`config.mk`:
```
export PLATFORM = asap7
export DESIGN_NAME = addsub_stream_core
export DESIGN_NICKNAME = d
export VERILOG_FILES = /design/src/rtl/addsub_pkg.sv /design/src/rtl/addsub_out_fifo.sv /design/src/rtl/addsub_stream_core.sv
export SDC_FILE = /design/constraint.sdc
export NUM_CORES = 1
export LEC_CHECK = 0
export CELL_PAD_IN_SITES_DETAIL_PLACEMENT = 2
export CELL_PAD_IN_SITES_GLOBAL_PLACEMENT = 2
export CORE_MARGIN = 1
export CORE_UTILIZATION = 45
export CORNER = BC
export DETAILED_ROUTE_END_ITERATION = 7
export DONT_BUFFER_PORTS = 1
export MAX_ROUTING_LAYER = M5
export PLACE_DENSITY_LB_ADDON = 0.1
export SLEW_MARGIN = 40
export SYNTH_ARGS = -nofsm -noshare
export SYNTH_HDL_FRONTEND = slang
export SYNTH_HIERARCHICAL = 1
export SYNTH_MINIMUM_KEEP_SIZE = 0
export SYNTH_SLANG_ARGS = --single-unit
```
`constraint.sdc`:
```
# times in ps, capacitances in fF
create_clock -name ap_clk -period 860 [get_ports ap_clk]
set_clock_uncertainty 20 [all_clocks]
set_input_delay 0 -clock ap_clk [delete_from_list [all_inputs] [get_ports ap_clk]]
set_output_delay 0 -clock ap_clk [all_outputs]
set_load 0.5 [all_outputs]
```
`src/rtl/addsub_pkg.sv`:
```
// Shared helpers for the add/sub stream core: derived width helpers,
// error-counter width, and the wrap/saturate narrowing function.
`timescale 1ns/1ps
package addsub_pkg;

  // Width of the tlast-mismatch counter.
  localparam int ERR_CNT_W = 16;

  // Number of components per beat.
  function automatic int calc_nc(input int complex_en);
    return complex_en + 1;
  endfunction

  // Total beat data width.
  function automatic int calc_dw(input int width, input int complex_en);
    return width * (complex_en + 1);
  endfunction

  // Narrow a (w+1)-bit two's complement result to w bits.
  // The value sits in the low w+1 bits of v. With sat=0 the low w bits are
  // kept as-is; with sat=1 an overflow (top two bits differ) clamps to the
  // most negative or most positive w-bit value. Bits above w in the return
  // value are don't-care; callers keep only the low w bits.
  function automatic logic [31:0] sat_wrap(input logic [32:0] v,
                                           input int w,
                                           input logic sat);
    logic [32:0] top_bit;
    logic [32:0] sgn_bit;
    logic [31:0] min_val;
    logic [31:0] res;
    logic        top;
    logic        sgn;
    top_bit = 33'd1 << w;
    sgn_bit = 33'd1 << (w - 1);
    top     = |(v & top_bit);
    sgn     = |(v & sgn_bit);
    min_val = 32'd1 << (w - 1);
    res     = v[31:0];
    if (sat && (top != sgn)) begin
      res = top ? min_val : (min_val - 32'd1);
    end
    return res;
  endfunction

endpackage

```
`src/rtl/addsub_out_fifo.sv`:
```
// Output FIFO for one result stream. Total capacity is 2^DEPTH_LOG2 beats:
// one registered head (drives the output directly) plus a small memory
// behind it. The head keeps its last value when the FIFO goes empty.
`timescale 1ns/1ps
module addsub_out_fifo import addsub_pkg::*; #(
  parameter int DW_E       = 33,
  parameter int DEPTH_LOG2 = 2
) (
  input  logic            ap_clk,
  input  logic            ap_rst_n,
  input  logic            wr_en,
  input  logic [DW_E-1:0] wr_data,
  output logic            full,
  output logic            rd_valid,
  input  logic            rd_ready,
  output logic [DW_E-1:0] rd_data
);

  localparam int DEPTH = 1 << DEPTH_LOG2;

  logic [DW_E-1:0]       mem_q [DEPTH];
  logic [DEPTH_LOG2-1:0] wr_ptr_q, wr_ptr_d;
  logic [DEPTH_LOG2-1:0] rd_ptr_q, rd_ptr_d;
  logic [DEPTH_LOG2:0]   mem_cnt_q, mem_cnt_d;
  logic                  head_valid_q, head_valid_d;
  logic [DW_E-1:0]       head_data_q, head_data_d;
  logic                  push;
  logic                  pop;
  logic                  head_free;
  logic                  mem_we;
  logic                  mem_rd;

  // Full counts the head slot plus memory entries; it is a registered view,
  // so a read in the same cycle does not open room for a write.
  assign full     = (mem_cnt_q + {{DEPTH_LOG2{1'b0}}, head_valid_q})
                    == (DEPTH_LOG2 + 1)'(DEPTH);
  assign rd_valid = head_valid_q;
  assign rd_data  = head_data_q;
  assign push     = wr_en & ~full;
  assign pop      = head_valid_q & rd_ready;
  assign head_free = ~head_valid_q | pop;

  // Refill the head from memory (oldest first), bypass straight to the head
  // when memory is empty, otherwise queue the new beat in memory.
  always_comb begin
    wr_ptr_d     = wr_ptr_q;
    rd_ptr_d     = rd_ptr_q;
    mem_cnt_d    = mem_cnt_q;
    head_valid_d = head_valid_q;
    head_data_d  = head_data_q;
    mem_we       = 1'b0;
    mem_rd       = 1'b0;
    if (head_free) begin
      if (mem_cnt_q != '0) begin
        head_valid_d = 1'b1;
        head_data_d  = mem_q[rd_ptr_q];
        mem_rd       = 1'b1;
        mem_we       = push;
      end else if (push) begin
        head_valid_d = 1'b1;
        head_data_d  = wr_data;
      end else begin
        head_valid_d = 1'b0;
      end
    end else begin
      mem_we = push;
    end
    if (mem_we) begin
      wr_ptr_d = wr_ptr_q + 1'b1;
    end
    if (mem_rd) begin
      rd_ptr_d = rd_ptr_q + 1'b1;
    end
    if (mem_we && !mem_rd) begin
      mem_cnt_d = mem_cnt_q + 1'b1;
    end else if (!mem_we && mem_rd) begin
      mem_cnt_d = mem_cnt_q - 1'b1;
    end
  end

  // Pointer, count and head registers; reset empties the FIFO at once.
  always_ff @(posedge ap_clk or negedge ap_rst_n) begin
    if (!ap_rst_n) begin
      wr_ptr_q     <= '0;
      rd_ptr_q     <= '0;
      mem_cnt_q    <= '0;
      head_valid_q <= 1'b0;
      head_data_q  <= '0;
    end else begin
      wr_ptr_q     <= wr_ptr_d;
      rd_ptr_q     <= rd_ptr_d;
      mem_cnt_q    <= mem_cnt_d;
      head_valid_q <= head_valid_d;
      head_data_q  <= head_data_d;
    end
  end

  // Storage array; contents need no reset since the count gates reads.
  always_ff @(posedge ap_clk) begin
    if (mem_we) begin
      mem_q[wr_ptr_q] <= wr_data;
    end
  end

endmodule

```
`src/rtl/addsub_stream_core.sv`:
```
// Two-stream add/subtract engine: joins streams A and B beat-by-beat and
// writes A+B and A-B into independent output FIFOs.
// Optional macro ADDSUB_TLAST_CHK_EN adds the err_cnt port counting beats
// whose a_tlast and b_tlast disagree.
`timescale 1ns/1ps
module addsub_stream_core import addsub_pkg::*; #(
  parameter  int WIDTH           = 16,
  parameter  int COMPLEX         = 1,
  parameter  int FIFO_DEPTH_LOG2 = 2,
  localparam int NC              = calc_nc(COMPLEX),
  localparam int DW              = calc_dw(WIDTH, COMPLEX)
) (
  input  logic          ap_clk,
  input  logic          ap_rst_n,
  input  logic          mode_sat,
  input  logic [DW-1:0] a_tdata,
  input  logic          a_tvalid,
  output logic          a_tready,
  input  logic          a_tlast,
  input  logic [DW-1:0] b_tdata,
  input  logic          b_tvalid,
  output logic          b_tready,
  input  logic          b_tlast,
  output logic [DW-1:0] add_tdata,
  output logic          add_tvalid,
  input  logic          add_tready,
  output logic          add_tlast,
  output logic [DW-1:0] sub_tdata,
  output logic          sub_tvalid,
  input  logic          sub_tready,
  output logic          sub_tlast
`ifdef ADDSUB_TLAST_CHK_EN
  ,
  output logic [ERR_CNT_W-1:0] err_cnt
`endif
);

  logic          add_full;
  logic          sub_full;
  logic          fire;
  logic [DW-1:0] add_res;
  logic [DW-1:0] sub_res;
  logic [DW:0]   add_out;
  logic [DW:0]   sub_out;

  // Both inputs move together only when both results have room.
  assign fire     = a_tvalid & b_tvalid & ~add_full & ~sub_full;
  assign a_tready = fire;
  assign b_tready = fire;

  // Per-component arithmetic at WIDTH+1 bits; no carry crosses components.
  for (genvar gi = 0; gi < NC; gi++) begin : g_comp
    logic [WIDTH-1:0] a_c;
    logic [WIDTH-1:0] b_c;
    logic [WIDTH:0]   sum_x;
    logic [WIDTH:0]   dif_x;
    assign a_c   = a_tdata[gi*WIDTH +: WIDTH];
    assign b_c   = b_tdata[gi*WIDTH +: WIDTH];
    assign sum_x = {a_c[WIDTH-1], a_c} + {b_c[WIDTH-1], b_c};
    assign dif_x = {a_c[WIDTH-1], a_c} - {b_c[WIDTH-1], b_c};
    assign add_res[gi*WIDTH +: WIDTH] = WIDTH'(sat_wrap(33'(sum_x), WIDTH, mode_sat));
    assign sub_res[gi*WIDTH +: WIDTH] = WIDTH'(sat_wrap(33'(dif_x), WIDTH, mode_sat));
  end

  addsub_out_fifo #(
    .DW_E       (DW + 1),
    .DEPTH_LOG2 (FIFO_DEPTH_LOG2)
  ) u_add_fifo (
    .ap_clk   (ap_clk),
    .ap_rst_n (ap_rst_n),
    .wr_en    (fire),
    .wr_data  ({a_tlast, add_res}),
    .full     (add_full),
    .rd_valid (add_tvalid),
    .rd_ready (add_tready),
    .rd_data  (add_out)
  );

  addsub_out_fifo #(
    .DW_E       (DW + 1),
    .DEPTH_LOG2 (FIFO_DEPTH_LOG2)
  ) u_sub_fifo (
    .ap_clk   (ap_clk),
    .ap_rst_n (ap_rst_n),
    .wr_en    (fire),
    .wr_data  ({a_tlast, sub_res}),
    .full     (sub_full),
    .rd_valid (sub_tvalid),
    .rd_ready (sub_tready),
    .rd_data  (sub_out)
  );

  assign add_tdata = add_out[DW-1:0];
  assign add_tlast = add_out[DW];
  assign sub_tdata = sub_out[DW-1:0];
  assign sub_tlast = sub_out[DW];

`ifdef ADDSUB_TLAST_CHK_EN
  logic [ERR_CNT_W-1:0] err_cnt_q, err_cnt_d;

  // Count fired beats with disagreeing tlast, holding at all-ones.
  always_comb begin
    err_cnt_d = err_cnt_q;
    if (fire && (a_tlast != b_tlast) && (err_cnt_q != '1)) begin
      err_cnt_d = err_cnt_q + 1'b1;
    end
  end

  // Mismatch counter register.
  always_ff @(posedge ap_clk or negedge ap_rst_n) begin
    if (!ap_rst_n) begin
      err_cnt_q <= '0;
    end else begin
      err_cnt_q <= err_cnt_d;
    end
  end

  assign err_cnt = err_cnt_q;
`else
  logic unused_b_tlast;
  assign unused_b_tlast = b_tlast;
`endif

endmodule
```
Word-level counts from Yosys, hierarchy flattened:

Memories as Yosys holds them, arrays and structs flattened.
Index checks and enable logic that the tools add are counted.
W data, S select, Z words.

* bits in registers: 82
* bits in latches: 0
* memory bits (writable): 264
* memory bits (read-only): 0
* input port bits: 73
* output and inout port bits: 70
* word-level logic and storage cells: 97
* memories: 2

Memories
* u_add_fifo.mem_q: depth 4, bits a word 33, rd ports 1, clocked after Yosys merged registers in 0, wr ports 1, RTL line addsub_out_fifo.sv:21 `logic [DW_E-1:0] mem_q [DEPTH];`
* u_sub_fifo.mem_q: depth 4, bits a word 33, rd ports 1, clocked after Yosys merged registers in 0, wr ports 1, RTL line addsub_out_fifo.sv:21

* add/sub/neg operators: 14
* $mul: 0
* div/mod/pow operators: 0
* order comparisons: 0
* equal/unequal tests: 6
* shift-type cells: 0
* muxes and demuxes: 32
* bitwise logic cells: 13
* reductions and logical operators: 20

Operator list (count)
* $mux W33: 4
* $mux W16: 8
* $add A16 B16 Y17: 2
* $sub A16 B16 Y17: 2
* $mux W1: 16
* $mux W3: 4
* $add A2 B1 Y2 const B: 4
* $logic_and A1 B1 Y1: 8
* $reduce_bool A2 Y1: 4
* $and A1 B1 Y1: 7
* $add A3 B1 Y3: 2
* $add A3 B1 Y3 const B: 2
* $eq A3 B3 Y1 const B: 2
* $reduce_bool A3 Y1: 2
* $sub A3 B1 Y3 const B: 2
* $logic_not A1 Y1: 4
* $ne A1 B1 Y1: 4
* $not A1 Y1: 4
* $reduce_and A2 Y1: 2
* $or A1 B1 Y1: 2

Longest topological paths before layout:

Gate-level depths: netlist of run 1.

* depth after elaboration: 12
* depth in mapped cells: 15
* depth with buffers taken out: 13

By module:

The synthesis of run 1 kept the hierarchy.

Modules (own cells, without submodules)
* addsub_out_fifo: times used 2, cells an instance 1013, area each 124.426 µm², sequential area each 54.033 µm²
* addsub_stream_core: times used 1, cells an instance 549, area each 60.667 µm², sequential area each 0.000 µm²

Least setup slack after synthesis of run 1:

Ideal clock, no wire load.

* path type: flip-flop to flip-flop
* start: register u_sub_fifo.mem_cnt_q[0]
* end: memory u_add_fifo.mem_q[1][17]
* library setup time: 15.0 ps
* arrival time: 289.0 ps
* required time: 825.0 ps
* setup slack: 535.9 ps
* stages on the path, launching flop included: 13
* buffers on the path: 4
* period minus slack after synthesis: 324.1 ps
* cell sequence: DFFASRHQNx1 BUFx6f AND2x2 AND3x1 AO21x1 INVx1 AND4x1 BUFx2 AND4x1 BUFx3 BUFx2 AND3x1 AO21x2

* word-level cells in the longest chain between the ends: 9

Ends and longest elaborated chain
* start: declaration: RTL line addsub_out_fifo.sv:24 `logic [DEPTH_LOG2:0] mem_cnt_q, mem_cnt_d;`
* start signal: assignment: RTL line addsub_out_fifo.sv:92 `mem_cnt_q <= mem_cnt_d;`
* $add A3 B1 Y3 (*): RTL line addsub_out_fifo.sv:35 `assign full = (mem_cnt_q + {{DEPTH_LOG2{1'b0}}, head_valid_q})`
* $eq A3 B3 Y1 (*): RTL line addsub_out_fifo.sv:36 `== (DEPTH_LOG2 + 1)'(DEPTH);`
* named net sub_full: RTL line addsub_stream_core.sv:39 `logic sub_full;`
* $not A1 Y1 (*): RTL line addsub_stream_core.sv:47 `assign fire = a_tvalid & b_tvalid & ~add_full & ~sub_full;`
* $and A1 B1 Y1 (*): RTL line addsub_stream_core.sv:47
* named net a_tready: RTL line addsub_stream_core.sv:18 `output logic a_tready,`
* $and A1 B1 Y1 (*): RTL line addsub_out_fifo.sv:39 `assign push = wr_en & ~full;`
* $mux W1: RTL line addsub_out_fifo.sv:54 `if (mem_cnt_q != '0) begin`
* $mux W1 (*): RTL line addsub_out_fifo.sv:53 `if (head_free) begin`
* $mux W1 (*): RTL line addsub_out_fifo.sv:100 `if (mem_we) begin`
* $mux W1 (implied by the code) (*): RTL line addsub_out_fifo.sv:101 `mem_q[wr_ptr_q] <= wr_data;`
* end: declaration: RTL line addsub_out_fifo.sv:21

The timed path passes the listed nets; every way through them passes the cells marked *.

Final worst setup path of run 1:

* start: register u_sub_fifo.mem_cnt_q[0]
* end: memory u_add_fifo.mem_q[0][30]

The elaborated chain is that of the path after synthesis.

==> results of run 1 <==
-- cells by family after synthesis --
family | count (synthesis) | synth area share
AOI/OAI and AO/OA | 588 | 0.205
DFF | 346 | 0.349
and+or+nand+nor | 886 | 0.258
adders and majority gates | 56 | 0.0256
xor gates and xnor gates | 99 | 0.0514
buffers and inverters | 598 | 0.110
other | 2 | 0.000283
-- critical path, stage by stage, from the launching register on --
cell and delay, ps:
DFFASRHQNx1 89, AND2x2 37, AND3x1 16, AO21x1 17
INVx1 10, AND4x1 23, BUFx2 14, BUFx3 28
INVx1 32, OR4x2 77, NOR2x2 75, OA21x2 30
-- per-stage QoR --
stage               instance area, um^2  std cells  total power, mW  worst slack [ps]  hold slack, ps
global placement                    305       2720             3.04               327           -29.0
global route                        336       3034             3.75               338            3.48
floorplan                           313       2655             2.90               536           -36.9
CTS                                 334       3027             3.62               361           0.246
detailed placement                  307       2725             3.07               370           -29.0
finish                              336       3034             3.63               353            4.73
-- final timing paths --
kind / depth (start not counted) / endpoint / from
worst max register to register: 11 / u_add_fifo/mem_q[0][30]$_DFFE_PP_ / u_sub_fifo/mem_cnt_q[0]$_DFFE_PN0P_
worst min-delay path: 7 / u_sub_fifo/mem_q[3][14]$_DFFE_PP_ / b_tdata[11]
min in group asynchronous: 8 / u_sub_fifo/rd_data[26]$_DFFE_PN0P_ / ap_rst_n
max in group asynchronous: 11 / u_add_fifo/rd_data[8]$_DFFE_PN0P_ / ap_rst_n
worst min register to register: 2 / u_add_fifo/mem_q[1][6]$_DFFE_PP_ / u_add_fifo/mem_q[1][6]$_DFFE_PP_
worst max-delay path: 11 / u_add_fifo/mem_q[0][30]$_DFFE_PP_ / u_sub_fifo/mem_cnt_q[0]$_DFFE_PN0P_
-- layout make-up --
type / instances / area, um^2
multi-input cells: 1629 / 168
flip-flops and latches: 346 / 108
repair buffers: 294 / 23.6
clock buffers: 31 / 7.39
tie cells: 82 / 3.59
inverters: 406 / 17.8
clock inverters: 5 / 0.729
well taps: 241 / 7.03
fillers: 4654 / 343
-- metal layers --
layer	part of all wire	wire length (um)
M2	0.40	3640
M3	0.51	4620
M4	0.074	673
M5	0.020	180
M6	0	0
M7	0	0
-- power groups by stage --
stage          registers (mW)  clock network [mW]  logic (mW)
2_1_floorplan            1.35                   0        1.56
3_3_place_gp             1.41                   0        1.62
3_5_place_dp             1.42                   0        1.65
4_1_cts                  1.40               0.474        1.74
5_1_grt                  1.40               0.489        1.85
6_report                 1.39               0.470        1.78
-- flip-flops by register name, indices dropped and copies added, names as in the netlist, 3 cells and up --
name / cells
u_add_fifo/mem_cnt_q: 3
u_add_fifo/mem_q: 132
u_sub_fifo/mem_cnt_q: 3
u_sub_fifo/rd_data: 33
u_sub_fifo/mem_q: 132
u_add_fifo/rd_data: 33
-- cells in the final DEF, fill, tap and decap left out, types with 4 or more instances in the layout --
master       count
AO21x2          49
OR3x1          270
AOI211x1         7
BUFx2          271
NAND2x1        226
OA21x2         182
NOR2x2           4
AND2x2          67
NOR3x1           4
INVx1          402
AOI21x1         10
BUFx16f         20
AO22x1           7
XOR2x2          24
AND3x1         226
NAND3x2          4
NAND2x2          5
OAI21x1         21
OR2x2           17
DFFHQNx1       264
FAx1             8
OA211x2        145
AO221x1          5
XNOR2x2         72
INVx2            4
OR4x1            7
MAJx2           48
BUFx8            7
TIEHIx1         82
AOI221x1         4
BUFx3           12
AO32x1           6
AO21x1         136
AND4x1          14
BUFx6f          10
DFFASRHQNx1     82
NOR2x1          30
==> results.cfg, run 1 <==
[placed_design]
place_congestion = 0.611
portBuffers = 0
dp_hpwl_mm = 5.01

[timing]
finalSetupViolCount = 0
hold_viol = 0
fmax_mhz = 1970
tightest_slew_ps = 187
period_minus_slack_ps = 507
post-route-period-util = 0.590
max_slew_margin = 0.417
finalSetupTns_ps = 0
rsz0062_at_grt = no
slew_viol_final = 0

[pwr]
p_leak_nw = 205
internal_power_mw = 2.29
combPwrFrac = 0.489
ir_drop_mv = 2.91
p_seq_frac = 0.381
sw_frac_of_total = 0.368
power_switching_mw = 1.34
pwr-share-clk = 0.129
power_per_cell_area_nw_per_um2 = 10800

[grt]
grt_max_degree = 129
track_usage = 0.174
use_m3 = 0.289
grt_pass1_wl_mm = 13.5
busiest_layer = M2
grt_pass1_vias = 23372
use_m2 = 0.315
use_m4 = 0.0204
grt_overflow = 0

[drt]
drt-pass1-iter-count = 4
wl_mm = 9.12
initialDrtViolationCount = 425
viasPerCell = 7.98
postRouteAntennaNets = 0
drc_errors = 0
vias = 24218
detail_route.wl_per_cell_um = 3.01

[floorplan]
die_w_um = 28.2
start_util = 0.456
die_area_um2 = 797
io_pins = 143
rows = 96
core_um2 = 679
die_h_um = 28.2

[cts]
cts.reportedPaths.clkPinSlew_ps = 16
postCtsHoldBufs = 266
cts_buffers = 20
cts_root_buf = BUFx8
ctsLongestPathBuffers = 3
cts_sinks = 346
post-cts-setup-buffers = 0
clk_latency_ps = 71
htreeDepth = 1
cts_tree = done

[worst_setup_path]
endpoint_kind = flip-flop
critPathArrivalTime_ps = 545
worstPathMaxFanout = 34
regToRegSetupSlack_ps = 353
crit_type = reg2reg
critPathLaunchType = flip-flop
critPathRequiredTime_ps = 898

[yosys]
synth_top_area_frac = 0.249
seq_area_frac_synth = 0.349
synth_area_leaders = DFFHQNx1 25%, DFFASRHQNx1 10%, OR3x1 7.6%
yosysMostFrequentCell = INVx1
syn_area_um2 = 310
yosysWarningCount = 34
synthCells = 2575
async_flop_share = 0.237
avgSynthCellArea_um2 = 0.120
yosysUniqueCellTypes = 52
yosysTopAreaCell = DFFHQNx1
ys_ff_latch = 346
synth_commonest_cells = 404 x INVx1, 270 x OR3x1, 264 x DFFHQNx1, 227 x NAND2x1, 226 x AND3x1
synth_ff_type = DFFHQNx1

[final_layout]
area_growth_pct = 8.49
drive_above_1_share = 0.347
diodes = 0
utilization = 0.495
nets = 2860

[job]
drv_cap = 0

[worst_hold_path]
hold_path.class = in2reg

[outcome]
outcome = complete, no violations
No activity file was read; power rests on OpenSTA's default activity.
==> run 2, diff against run 1 <==
CORE_UTILIZATION = 42   (was 45)
clock period = 490 ps   (was 860 ps; I/O delays follow)
==> results.cfg, run 2 (synthesis results as in run 1) <==
[final_layout]
nets = 2893
diodes = 0
mostFrequentLayoutCells = 404 x INVx1, 293 x BUFx2, 270 x OR3x1, 264 x DFFHQNx1, 227 x NAND2x1
area_growth_pct = 9.66
fillers = 4917
fin_cells = 3077
drive_above_1_share = 0.353
seq_area_um2 = 108
multi_input_area_um2 = 167
utilization = 0.464
reg.largest.list = u_add_fifo/mem_q: 132 flops, u_sub_fifo/mem_q: 132 flops
mostFrequentLayoutCell = INVx1

[timing]
tightest_slew_ps = 184
holdWs_ps = 3.57
hold_viol = 0
max_slew_margin = 0.424
worst_slack_ps = 43.2
period_minus_slack_ps = 447
rsz0062_at_grt = no
post-route-period-util = 0.912
slew_viol_final = 0
finalSetupTns_ps = 0
fmax_mhz = 2240
finalSetupViolCount = 0

[floorplan]
rows = 100
io_pins = 143
core_um2 = 732
die_h_um = 29.1
die_area_um2 = 849
die_w_um = 29.1
start_util = 0.423

[pwr]
ir_drop_mv = 5.84
p_leak_nw = 208
power_per_cell_area_nw_per_um2 = 19100

[drt]
viasPerCell = 7.88
vias = 24259
drc_errors = 0
drt-pass1-iter-count = 4
wl_mm = 9.06
initialDrtViolationCount = 499
detail_route.wl_per_cell_um = 2.95
postRouteAntennaNets = 0

[worst_hold_path]
hold_path.class = in2reg

[grt]
grt_max_degree = 135
grt_pass1_vias = 23087
grt_overflow = 0
grt_pass1_wl_mm = 13.4
track_usage = 0.161

[worst_setup_path]
critPathLaunchType = flip-flop
endpoint_kind = flip-flop
worstPathMaxFanout = 33
critPathArrivalTime_ps = 488
crit_type = reg2reg
critPathRequiredTime_ps = 531

[cts]
cts.reportedPaths.clkPinSlew_ps = 17
cts_root_buf = BUFx8
ctsLongestPathBuffers = 3
clk_latency_ps = 72
cts_sinks = 346
cts_tree = done
cts_buffers = 21
htreeDepth = 1

[placed_design]
place_congestion = 0.606
preCtsSetupSlack_ps = 74.3
dp_hpwl_mm = 5.14
portBuffers = 0
dp.cells = 2744

[job]
drv_cap = 0

[outcome]
outcome = complete, no violations
## run 2: final cells by class
class / count / area share
clock inverters: 5 / 0.00245
well taps: 251 / 0.0216
flip-flops and latches: 346 / 0.318
repair buffers: 326 / 0.0765
clock buffers: 32 / 0.0256
multi-input cells: 1629 / 0.493
inverters: 406 / 0.0524
tie cells: 82 / 0.0106
## run 2: worst paths after layout
kind | from | end | slack, ps | depth (start not counted)
worst max-delay path | u_add_fifo/mem_cnt_q[1]$_DFFE_PN0P_ | u_sub_fifo/mem_q[3][32]$_DFFE_PP_ | 43 | 14
worst min-delay path | a_tdata[14] | u_sub_fifo/mem_q[1][2]$_DFFE_PP_ | 4 | 7
worst max register to register | u_add_fifo/mem_cnt_q[1]$_DFFE_PN0P_ | u_sub_fifo/mem_q[3][32]$_DFFE_PP_ | 43 | 14
worst min register to register | u_sub_fifo/mem_q[1][9]$_DFFE_PP_ | u_sub_fifo/mem_q[1][9]$_DFFE_PP_ | 25 | 2
max in group asynchronous | ap_rst_n | u_add_fifo/wr_ptr_q[0]$_DFFE_PN0P_ | 366 | 10
min in group asynchronous | ap_rst_n | u_sub_fifo/mem_cnt_q[2]$_DFFE_PN0P_ | 6 | 9
## run 2: repair_timing
action | CTS | global route
setup buffers | 0 | 0
endpoints found under the setup margin | 0 | 0
endpoints found under the hold margin | 428 | 0
hold buffers | 293 | 0
## run 2: through the flow
| stage | power, mW | area (um^2) |
|---|---|---|
| 2_1_floorplan | 5.10 | 313 |
| 3_3_place_gp | 5.33 | 307 |
| 3_5_place_dp | 5.38 | 307 |
| 4_1_cts | 6.45 | 338 |
| 5_1_grt | 6.69 | 339 |
| 6_report | 6.48 | 339 |
## run 2: power breakdown
group | switching [mW] | internal, mW | total [mW]
combinational | 1.58 | 1.58 | 3.16
clock | 0.417 | 0.510 | 0.927
sequential | 0.347 | 2.04 | 2.39
total | 2.34 | 4.13 | 6.48
## run 2: critical path: stages, from the launching register on
cell         delay, ps
DFFASRHQNx1         81
AND2x2              33
AND3x1              15
AO21x1              17
INVx1                6
AND4x1              52
BUFx2               24
BUFx2               18
BUFx3               22
AND4x1              32
BUFx3               45
AND3x1              23
BUFx2               14
AO21x1              10
BUFx2               13
## run 2: metal layers
| metal | global-route usage | vias to the layer above | routed length, um |
|---|---|---|---|
| M1 | - | 8925 | - |
| M2 | 0.294 | 14110 | 3760 |
| M3 | 0.262 | 1092 | 4500 |
| M4 | 0.0228 | 132 | 635 |
| M5 | 0.0169 | 0 | 166 |
| M6 | - | 0 | 0 |
| M7 | - | - | 0 |
